--- config.mk ---
export PLATFORM = ihp-sg13g2
export DESIGN_NAME = subch_request_scheduler
export DESIGN_NICKNAME = d
export VERILOG_FILES = /design/src/rtl/subch_request_scheduler_pkg.sv /design/src/rtl/subch_request_scheduler_rr_arbiter.sv /design/src/rtl/subch_request_scheduler.sv
export SDC_FILE = /design/constraint.sdc
export NUM_CORES = 1
export LEC_CHECK = 0
export BUFFER_PORTS_ARGS = -buffer_cell sg13g2_buf_4
export CORE_ASPECT_RATIO = 1.1
export CORE_UTILIZATION = 30
export CTS_BUF_LIST = sg13g2_buf_4 sg13g2_buf_8
export CTS_CLUSTER_DIAMETER = 120
export DETAILED_ROUTE_END_ITERATION = 12
export PLACE_DENSITY = 0.54
export SLEW_MARGIN = 0
export SYNTH_ARGS = -nofsm -noshare
export SYNTH_HDL_FRONTEND = slang
export SYNTH_SLANG_ARGS = --single-unit
--- constraint.sdc ---
create_clock -name clk -period 4.2 [get_ports clk]
set_input_delay 0.84 -clock clk [delete_from_list [all_inputs] [get_ports clk]]
set_output_delay 0.84 -clock clk [all_outputs]
set_load 0.03 [all_outputs]
--- src/rtl/subch_request_scheduler_pkg.sv ---
// Shared types for the subchannel request scheduler: FSM states, lane modes
// and an index-width helper that stays legal for single-entry vectors.
package subch_sched_pkg;

    typedef enum logic [1:0] {
        ST_IDLE   = 2'd0,
        ST_ACTIVE = 2'd1,
        ST_DRAIN  = 2'd2
    } sched_state_t;

    typedef enum logic {
        MODE_INDEP  = 1'b0,
        MODE_GANGED = 1'b1
    } mode_t;

    function automatic int idx_w(input int n);
        return (n > 1) ? $clog2(n) : 1;
    endfunction

endpackage

--- src/rtl/subch_request_scheduler_rr_arbiter.sv ---
// Round-robin arbiter: picks the first asserted request at or after ptr,
// wrapping modulo N. Purely combinational; the caller owns the pointer.
module rr_arbiter
    import subch_sched_pkg::*;
#(
    parameter int N = 4,
    localparam int IW = idx_w(N)
) (
    input  logic [N-1:0]  req,
    input  logic [IW-1:0] ptr,
    output logic [N-1:0]  grant,
    output logic [IW-1:0] grant_idx,
    output logic          any_grant
);

    logic [IW:0] idx;

    always_comb begin
        grant     = '0;
        grant_idx = '0;
        any_grant = 1'b0;
        idx       = '0;
        for (int k = 0; k < N; k++) begin
            idx = {1'b0, ptr} + (IW+1)'(k);
            if (idx >= (IW+1)'(N)) begin
                idx = idx - (IW+1)'(N);
            end
            if (!any_grant && req[idx[IW-1:0]]) begin
                any_grant             = 1'b1;
                grant_idx             = idx[IW-1:0];
                grant[idx[IW-1:0]]    = 1'b1;
            end
        end
    end

endmodule

--- src/rtl/subch_request_scheduler.sv ---
// Subchannel request scheduler: routes requester beats onto independent or
// ganged subchannels under per-subchannel credit flow control.
module subch_request_scheduler
    import subch_sched_pkg::*;
#(
    parameter int NUM_REQ          = 4,
    parameter int NUM_SUBCHANNELS  = 2,
    parameter int SUBCHANNEL_WIDTH = 40,
    parameter int DATA_WIDTH       = 80,
    parameter int CREDIT_MAX       = 8,
    localparam int SW = idx_w(NUM_SUBCHANNELS),
    localparam int RW = idx_w(NUM_REQ),
    localparam int CW = $clog2(CREDIT_MAX + 1)
) (
    input  logic                                              clk,
    input  logic                                              rst,
    input  logic                                              cfg_ganged,
    input  logic [NUM_SUBCHANNELS-1:0]                        cfg_subchannel_en,
    input  logic [NUM_REQ-1:0]                                req_valid,
    input  logic [NUM_REQ-1:0][DATA_WIDTH-1:0]                req_data,
    input  logic [NUM_REQ-1:0][SW-1:0]                        req_subch,
    output logic [NUM_REQ-1:0]                                req_ready,
    output logic [NUM_SUBCHANNELS-1:0]                        sc_valid,
    output logic [NUM_SUBCHANNELS-1:0][SUBCHANNEL_WIDTH-1:0]  sc_data,
    input  logic [NUM_SUBCHANNELS-1:0]                        sc_credit_return,
    output logic                                              busy,
    output logic                                              err_disabled_target,
    output logic                                              err_credit_overflow
);

    sched_state_t state_q, state_d;
    mode_t        mode_q, mode_d, cfg_mode;

    logic [NUM_SUBCHANNELS-1:0][CW-1:0]               credit_q, credit_d;
    logic [NUM_SUBCHANNELS-1:0][RW-1:0]               ptr_q, ptr_d;
    logic [RW-1:0]                                    gptr_q, gptr_d;
    logic [NUM_SUBCHANNELS-1:0]                       sc_valid_q, sc_valid_d;
    logic [NUM_SUBCHANNELS-1:0][SUBCHANNEL_WIDTH-1:0] sc_data_q, sc_data_d;
    logic                                             err_dis_q, err_dis_d;
    logic                                             err_ovf_q, err_ovf_d;

    logic                                             arb_en, gang_en, all_full;
    logic [NUM_SUBCHANNELS-1:0]                       cred_ok;
    logic [NUM_REQ-1:0]                               tgt_en, drop;
    logic [NUM_SUBCHANNELS-1:0][NUM_REQ-1:0]          sub_req, sub_gnt;
    logic [NUM_SUBCHANNELS-1:0][RW-1:0]               sub_idx;
    logic [NUM_SUBCHANNELS-1:0]                       sub_any;
    logic [NUM_REQ-1:0]                               gang_req, gang_gnt;
    logic [RW-1:0]                                    gang_idx;
    logic                                             gang_any;

    function automatic logic [RW-1:0] rr_next(input logic [RW-1:0] i);
        return (i == RW'(NUM_REQ - 1)) ? '0 : i + 1'b1;
    endfunction

    assign cfg_mode = cfg_ganged ? MODE_GANGED : MODE_INDEP;
    // A pending mode change blocks grants immediately, even before DRAIN is entered.
    assign arb_en   = !rst && (state_q == ST_ACTIVE) && (cfg_mode == mode_q);
    assign gang_en  = cfg_subchannel_en[0] && cfg_subchannel_en[1];

    always_comb begin
        cred_ok  = '0;
        all_full = 1'b1;
        for (int s = 0; s < NUM_SUBCHANNELS; s++) begin
            cred_ok[s] = (credit_q[s] != '0);
            if (credit_q[s] != CW'(CREDIT_MAX)) begin
                all_full = 1'b0;
            end
        end
    end

    always_comb begin
        tgt_en = '0;
        for (int i = 0; i < NUM_REQ; i++) begin
            tgt_en[i] = (int'(req_subch[i]) < NUM_SUBCHANNELS) && cfg_subchannel_en[req_subch[i]];
        end
    end

    always_comb begin
        sub_req = '0;
        for (int s = 0; s < NUM_SUBCHANNELS; s++) begin
            for (int i = 0; i < NUM_REQ; i++) begin
                sub_req[s][i] = arb_en && (mode_q == MODE_INDEP) && req_valid[i]
                                && (req_subch[i] == SW'(s)) && cfg_subchannel_en[s] && cred_ok[s];
            end
        end
    end

    assign gang_req = (arb_en && (mode_q == MODE_GANGED) && gang_en && cred_ok[0] && cred_ok[1])
                      ? req_valid : '0;

    for (genvar s = 0; s < NUM_SUBCHANNELS; s++) begin : g_sub
        rr_arbiter #(.N(NUM_REQ)) u_arb (
            .req       (sub_req[s]),
            .ptr       (ptr_q[s]),
            .grant     (sub_gnt[s]),
            .grant_idx (sub_idx[s]),
            .any_grant (sub_any[s])
        );
    end

    rr_arbiter #(.N(NUM_REQ)) u_gang_arb (
        .req       (gang_req),
        .ptr       (gptr_q),
        .grant     (gang_gnt),
        .grant_idx (gang_idx),
        .any_grant (gang_any)
    );

    // Grant/transfer path; disabled targets are acked and dropped without arbitration.
    always_comb begin
        req_ready  = '0;
        drop       = '0;
        sc_valid_d = '0;
        sc_data_d  = sc_data_q;
        ptr_d      = ptr_q;
        gptr_d     = gptr_q;
        if (arb_en) begin
            if (mode_q == MODE_GANGED) begin
                if (!gang_en) begin
                    req_ready = req_valid;
                    drop      = req_valid;
                end else if (gang_any) begin
                    req_ready       = gang_gnt;
                    sc_valid_d[1:0] = 2'b11;
                    sc_data_d[0]    = req_data[gang_idx][SUBCHANNEL_WIDTH-1:0];
                    sc_data_d[1]    = req_data[gang_idx][DATA_WIDTH-1:SUBCHANNEL_WIDTH];
                    gptr_d          = rr_next(gang_idx);
                end
            end else begin
                for (int i = 0; i < NUM_REQ; i++) begin
                    if (req_valid[i] && !tgt_en[i]) begin
                        req_ready[i] = 1'b1;
                        drop[i]      = 1'b1;
                    end
                end
                for (int s = 0; s < NUM_SUBCHANNELS; s++) begin
                    if (sub_any[s]) begin
                        req_ready     = req_ready | sub_gnt[s];
                        sc_valid_d[s] = 1'b1;
                        sc_data_d[s]  = req_data[sub_idx[s]][SUBCHANNEL_WIDTH-1:0];
                        ptr_d[s]      = rr_next(sub_idx[s]);
                    end
                end
            end
        end
    end

    always_comb begin
        credit_d  = credit_q;
        err_ovf_d = err_ovf_q;
        err_dis_d = err_dis_q | (|drop);
        for (int s = 0; s < NUM_SUBCHANNELS; s++) begin
            case ({sc_valid_d[s], sc_credit_return[s]})
                2'b10: credit_d[s] = credit_q[s] - 1'b1;
                2'b01: begin
                    if (credit_q[s] == CW'(CREDIT_MAX)) begin
                        err_ovf_d = 1'b1;
                    end else begin
                        credit_d[s] = credit_q[s] + 1'b1;
                    end
                end
                default: credit_d[s] = credit_q[s];
            endcase
        end
    end

    always_comb begin
        state_d = state_q;
        mode_d  = mode_q;
        case (state_q)
            ST_IDLE: begin
                if (|req_valid) state_d = ST_ACTIVE;
            end
            ST_ACTIVE: begin
                if (cfg_mode != mode_q)           state_d = ST_DRAIN;
                else if (!(|req_valid) && all_full) state_d = ST_IDLE;
            end
            ST_DRAIN: begin
                if (all_full) begin
                    state_d = ST_IDLE;
                    mode_d  = cfg_mode;
                end
            end
            default: state_d = ST_IDLE;
        endcase
    end

    always_ff @(posedge clk) begin
        if (rst) begin
            state_q    <= ST_IDLE;
            mode_q     <= cfg_mode;
            gptr_q     <= '0;
            sc_valid_q <= '0;
            sc_data_q  <= '0;
            err_dis_q  <= 1'b0;
            err_ovf_q  <= 1'b0;
            for (int s = 0; s < NUM_SUBCHANNELS; s++) begin
                credit_q[s] <= CW'(CREDIT_MAX);
                ptr_q[s]    <= '0;
            end
        end else begin
            state_q    <= state_d;
            mode_q     <= mode_d;
            credit_q   <= credit_d;
            ptr_q      <= ptr_d;
            gptr_q     <= gptr_d;
            sc_valid_q <= sc_valid_d;
            sc_data_q  <= sc_data_d;
            err_dis_q  <= err_dis_d;
            err_ovf_q  <= err_ovf_d;
        end
    end

    assign sc_valid            = sc_valid_q;
    assign sc_data             = sc_data_q;
    assign busy                = (state_q != ST_IDLE);
    assign err_disabled_target = err_dis_q;
    assign err_credit_overflow = err_ovf_q;

endmodule

==> summary.md, run 1 <==
| Metric | Value |
|---|---|
| # rows | `74` |
| Critical Path RT | `3.36 ns` |
| Share of cells above drive strength 1 | `0.2122` |
| Post-layout instance area | `28150 um^2` |
| Setup CP Type | `primary input to output pin` |
| First-pass GRT wire length | `108.5 mm` |
| Initial core utilization | `0.3038` |
| Crit. End Element | `output pin` |
| Mux share of post-synthesis cell area | `0.1532` |
| P&R area growth vs syn | `29.24%` |
| Slowest CP cell | `nand2b_1` |
| Post-synthesis xor/xnor area fraction | `0.005333` |
| Minimum clock period | `3.125 ns` |
| H-tree Lvls | `4` |
| Metal3 WL post-DR | `32.93 mm` |
| Overall power | `0.002713 W` |
| Iter 0 DRT Violations | `854` |
| Pwr Density | `96.40 nW/um^2` |
| Grt ovf | `0` |
| WL final | `74.82 mm` |
| Max stage delay on crit path | `0.24 ns` |
| TNS Setup | `0 ns` |
| Max-slew headroom | `0.6155` |
| Antenna Cells | `0` |
| Arrival @ worst endpoint | `2.28 ns` |
| Post-synthesis simple-gate area fraction | `0.3537` |
| Top delay family on crit path | `compound AO/OA/AOI/OAI gates` |
| Pin count of the biggest net entering global routing | `17` |
| DR vias | `13740` |
| MaxCap Viol Count | `0` |
| Static leakage | `2857 nW` |
| Worst-path clk slew | `0.03 ns` |
| Place WS | `0.8471 ns` |
| Die height | `317.6 um` |
| Nets | `2621` |
| Failing checks | `fanout limit` |
| Crit-path max FO | `8` |
| CTS tree | `built` |
| DR pass1 iterations | `5` |
| DRC viols | `0` |
| CTS max path bufs | `2` |
| Die width | `291.9 um` |
| Postcts setup bufs | `0` |
| Final GP Congestion | `0.6185` |
| YS warnings | `1` |
| Metal4 wire length | `2.445 mm` |
| Worst path bufs/invs | `3` |
| Hold-fix buffers, CTS | `0` |
| CP startpoint kind | `primary input` |
| Initial antenna violation count | `0` |
| Core area | `71700 um^2` |
| HP Class | `flop to flop` |
| Antenna Nets Post-Route | `0` |
| Mean Syn Cell Area | `12.55 um^2` |
| Max Clock Skew | `0.009086 ns` |
| Critical-path cell list | `buf_4, buf_1, nand2b_1, nor3_1, nand3_1, a22oi_1, o21ai_1, o21ai_1, a21o_1, buf_4` |
| Worst IR drop on VDD | `2.530 mV` |
| Synthesized flop and latch total | `101` |
| RSZ-0062 raised after global routing | `no` |
| Final core occ | `0.3926` |
| Largest family of logic cells by synthesized area | `simple AND/OR/NAND/NOR gates` |
| Worst skew pair latency | `0.24 ns` |
| Status | `finished with violations` |
| Total track usage | `0.1034` |
| Length of routed wiring on Metal2 | `39.43 mm` |
| Final period util | `0.7439` |
| Compound-cell area share of the yosys netlist | `0.09913` |
| Die area | `92700 um^2` |
| I/O pin count | `424` |
| CTS resizes | `0` |
| Final-report max-slew violation count | `0` |
| Pins over their fanout limit | `1` |
| Synth Instances | `1735` |
| Final Hold Viols | `0` |
| Peak Freq | `0.3200 GHz` |
| HPWL Detailed | `63.91 mm` |
| Buffers on Ports | `423` |
| Ys flop type | `dfrbpq_1` |
| Clock sink total | `101` |
| Synth Cell Area | `21780 um^2` |
| Tapcell count | `0` |
| Routed length per instance | `32.60 um` |
| CTS Buf Count | `17` |
| Via density | `5.989` |
| Root buffer cell | `buf_8` |
| Final worst slack | `1.075 ns` |
| Synth cell types | `39` |
| Worst-Margin Slew | `0.9640 ns` |
| Setup violators final | `0` |
| Post-DP Area | `27690 um^2` |
| Vias in the first global route | `14040` |
| Register area share after synthesis | `0.2272` |
==> worst reg2reg max path, stage delays in order, from the launching register on <==
cell and delay [ns]:
dfrbpq_1 0.23, buf_1 0.18, nor2b_1 0.06, o21ai_1 0.15
nand4_1 0.82, buf_2 0.31, buf_1 0.17, buf_1 0.16
nand2_1 0.06, nand3_1 0.08, nand3_1 0.11, a221oi_1 0.10
==> cells by family after synthesis <==
family	Yosys count
multiplexers	141
AND/OR/NAND/NOR	896
flip-flops	101
other	1
XOR/XNOR	8
buffers and inverters	389
AO/OA/AOI/OAI	199
==> synthesized netlist by cell type (4+ instances only) <==
library cell / instances / area, um^2
mux4_1: 39 / 1486
or2_1: 6 / 54.43
nor2b_1: 15 / 136.1
a21oi_1: 61 / 553.4
nand2b_1: 16 / 145.2
and2_1: 14 / 127.0
a22oi_1: 59 / 640.1
nor3_2: 12 / 196.0
nor4_1: 12 / 130.6
and4_1: 5 / 72.58
buf_4: 48 / 696.7
xnor2_1: 5 / 72.58
nor3_1: 70 / 635.0
nor2_2: 6 / 65.32
buf_8: 33 / 778.4
o21ai_1: 31 / 281.2
nand4_1: 17 / 185.1
dfrbpq_1: 101 / 4948
a21o_1: 7 / 88.91
mux2_1: 102 / 1851
nand3_1: 247 / 2241
inv_1: 207 / 1127
nor4_2: 13 / 283.0
buf_2: 66 / 598.8
a221oi_1: 38 / 551.6
nand3b_1: 4 / 50.80
nand2_1: 398 / 2889
nor2_1: 53 / 384.7
buf_1: 30 / 217.7
==> final cells by class <==
type	instances	area, um^2
fill	4745	43550
multi-input combinational	1244	13320
timing repair buffer	610	7519
sequential	101	4948
inverter	211	1170
tie	101	733.0
clock buffer	17	401.0
clock inverter	11	59.88
==> report_power, final <==
part | internal, W | switching (W)
Combinational | 0.000361 | 0.000378
Sequential | 0.00135 | 0.0000275
Clock | 0.000304 | 0.000287
Total | 0.00202 | 0.000693
==> routing by layer <==
layer	part of all wire	GRT usage	up-vias
Metal1	-	-	6979
Metal3	0.44	0.1643	363
Metal2	0.53	0.2553	6394
Metal5	0.00023	0	-
Metal4	0.033	0.002143	8
==> stage by stage <==
stage	std cells	hold WS, ns
after detailed placement	2267	0.3098
after global routing	2295	0.3345
after CTS	2295	0.3194
after global placement	2267	0.3047
final	2295	0.3158
after floorplan	1835	0.3337
==> sequential cells by signal (all words and copies together) (netlist names) <==
signal	count
ptr_q	4
err_credit_overflow	1
err_disabled_target	1
credit_q	8
gptr_q	2
mode_q	1
sc_valid	2
state_q	2
sc_data	80
==> cells in the final DEF, fill, tap and decap left out, types with 15 or more instances in the layout <==
cell,instances
nand2b_1,16
a22oi_1,59
nand4_1,17
buf_4,424
o21ai_1,31
buf_1,178
buf_8,17
nor2b_1,15
nor2_1,53
a21oi_1,61
nor3_1,70
nand3_1,247
inv_1,218
mux2_1,102
mux4_1,39
dfrbpq_1,101
nand2_1,398
a221oi_1,38
tiehi,101
==> worst paths after layout <==
path                 from           end  slack [ns]  depth (start not counted)
max reg2reg     gptr_q[1]   sc_data[52]        1.63                         11
min reg2reg   sc_data[13]   sc_data[13]        0.32                          2
min           sc_data[13]   sc_data[13]        0.32                          2
max          req_valid[2]  req_ready[3]        1.08                         10
(Power assumes the default switching activity.)
==> run 2: changes to the inputs <==
clock period = 3.25 ns   (was 4.2 ns; I/O delays follow)
==> summary.md, run 2 (synthesized netlist as in run 1, its figures left out) <==
| Metric | Value |
|---|---|
| Peak Freq | `0.3658 GHz` |
| DR pass1 iterations | `5 (unchanged)` |
| P&R area growth vs syn | `30.00%` |
| Place WS | `0.4915 ns (-0.3556 ns)` |
| Worst skew pair latency | `0.25 ns (about the same)` |
| Die height | `317.6 um (unchanged)` |
| Post-DP Area | `27850 um^2 (+0.60%)` |
| Final period util | `0.8413` |
| Grt ovf | `0 (unchanged)` |
| Die width | `291.9 um (unchanged)` |
| Max-slew headroom | `0.8238 (+0.2083)` |
| Reg2Reg Setup Slack | `0.90 ns (-0.73 ns)` |
| Initial core utilization | `0.3038 (unchanged)` |
| Final worst slack | `0.5159 ns (-0.5595 ns)` |
| MaxCap Viol Count | `0 (unchanged)` |
| Antenna Nets Post-Route | `0 (unchanged)` |
| Final Non-Filler Cells | `2308 (+0.57%)` |
| Postcts setup bufs | `0 (unchanged)` |
| Pin count of the biggest net entering global routing | `17 (unchanged)` |
| TNS Setup | `0 ns (unchanged)` |
| Routed length per instance | `31.96 um (-2.0%)` |
| Worst-path clk slew | `0.03 ns (about the same)` |
| CTS tree | `built` |
| RSZ-0062 raised after global routing | `no` |
| Minimum clock period | `2.734 ns` |
| Crit-path max FO | `8 (unchanged)` |
| Initial antenna violation count | `0 (unchanged)` |
| Crit. End Element | `output pin` |
| H-tree Lvls | `4 (unchanged)` |
| Vias in the first global route | `14060 (+0.12%)` |
| Share of cells above drive strength 1 | `0.2158 (+0.003571)` |
| Nets | `2634 (+0.50%)` |
| Max stage delay on crit path | `0.37 ns (+0.13 ns)` |
| Via density | `5.924 (-1.1%)` |
| Most common cell after layout, fill and taps aside | `buf_4` |
| Fill count | `4688 (-1.2%)` |
| Max Clock Skew | `0.008127 ns (-0.0009589 ns)` |
| Slowest CP cell | `and4_1` |
| Buffers on Ports | `423 (unchanged)` |
| Critical Path RT | `2.60 ns (-0.76 ns)` |
| Setup violators final | `0 (unchanged)` |
| Max reg flops | `80 (unchanged)` |
| Placed insts | `2280 (+0.57%)` |
| # rows | `74 (unchanged)` |
| Antenna Cells | `0 (unchanged)` |
| Pwr Density | `124.0 nW/um^2 (+29%)` |
| Tapcell count | `0 (unchanged)` |
| Final Hold Viols | `0 (unchanged)` |
| Worst IR drop on VDD | `4.001 mV (+58%)` |
| Root buffer cell | `buf_8` |
| Die area | `92700 um^2 (unchanged)` |
| Iter 0 DRT Violations | `813 (-4.8%)` |
| Static leakage | `2858 nW (about the same)` |
| Setup CP Type | `primary input to output pin` |
| DRC viols | `0 (unchanged)` |
| Clock sink total | `101 (unchanged)` |
| Arrival @ worst endpoint | `2.08 ns (-0.20 ns)` |
| DR vias | `13670 (-0.52%)` |
| Commonest non-fill, non-tap cells in the layout | `buf_4 (424), nand2_1 (398), nand3_1 (247)` |
| Final GP Congestion | `0.6184 (about the same)` |
| HPWL Detailed | `63.47 mm (-0.69%)` |
| I/O pin count | `424 (unchanged)` |
| Core area | `71700 um^2 (unchanged)` |
| Worst-Margin Slew | `0.4417 ns (-0.5223 ns)` |
| Critical-path cell list | `buf_4, buf_1, buf_1, mux2_1, a22oi_1, and4_1, a22oi_1, o21ai_1, a21o_1, buf_4` |
| CTS resizes | `0 (unchanged)` |
| First-pass GRT wire length | `107.6 mm (-0.86%)` |
| Status | `finished with violations` |
| Pins over their fanout limit | `1 (unchanged)` |
| Post-layout instance area | `28310 um^2 (+0.59%)` |
| Failing checks | `fanout limit` |
| WL final | `73.77 mm (-1.4%)` |
| CTS max path bufs | `2 (unchanged)` |
| CP startpoint kind | `primary input` |
| CTS Buf Count | `17 (unchanged)` |
| Total track usage | `0.1024 (-0.0009683)` |
| Final-report max-slew violation count | `0 (unchanged)` |
| Hold-fix buffers, CTS | `0 (unchanged)` |
| HP Class | `flop to flop` |
-- run 2: final cells by class --
cell class | count | area (um^2) | share of cell area
tie | 101 | 733.0 | 0.02589
inverter | 211 | 1170 | 0.04134
sequential | 101 | 4948 | 0.1748
clock buffer | 17 | 401.0 | 0.01416
timing repair buffer | 623 | 7684 | 0.2714
multi-input combinational | 1244 | 13320 | 0.4703
clock inverter | 11 | 59.88 | 0.002115
-- run 2: power by group --
part | internal (W) | total (W) | switching, W
clock network | 0.000393 | 0.000767 | 0.000371
registers | 0.00175 | 0.00178 | 0.0000330
logic | 0.000469 | 0.000964 | 0.000494
-- run 2: worst paths after layout --
check	start	end	cells after the start
worst min-delay path	sc_data[11]	sc_data[11]	2
worst min register to register	sc_data[11]	sc_data[11]	2
worst max register to register	mode_q	sc_data[58]	11
worst max-delay path	req_valid[2]	req_ready[3]	10
-- run 2: layer usage --
metal   vias to the layer above  wire, um  global-route usage  part of all wire
Metal1                     7019         -                   -                 -
Metal3                      342     32290              0.1627              0.44
Metal4                        8      2224           0.0003191             0.030
Metal5                        -        56                   0           0.00076
Metal2                     6304     39200              0.2549              0.53
-- run 2: metrics by stage --
stage / hold slack (ns) / util / total power (W)
floorplan: 0.3337 / - / 0.002355
global placement: 0.3047 / 0.3885 / 0.002752
detailed placement: 0.3101 / 0.3885 / 0.002759
CTS: 0.3211 / 0.3949 / 0.003536
global route: 0.3377 / 0.3949 / 0.003676
finish: 0.3186 / 0.3949 / 0.003511
-- run 2: critical path: cells and delay by family --
family,cells,cell delay [ns]
AO/OA/AOI/OAI,4,0.42
buffers and inverters,4,0.49
multiplexers,1,0.15
AND/OR/NAND/NOR,1,0.37
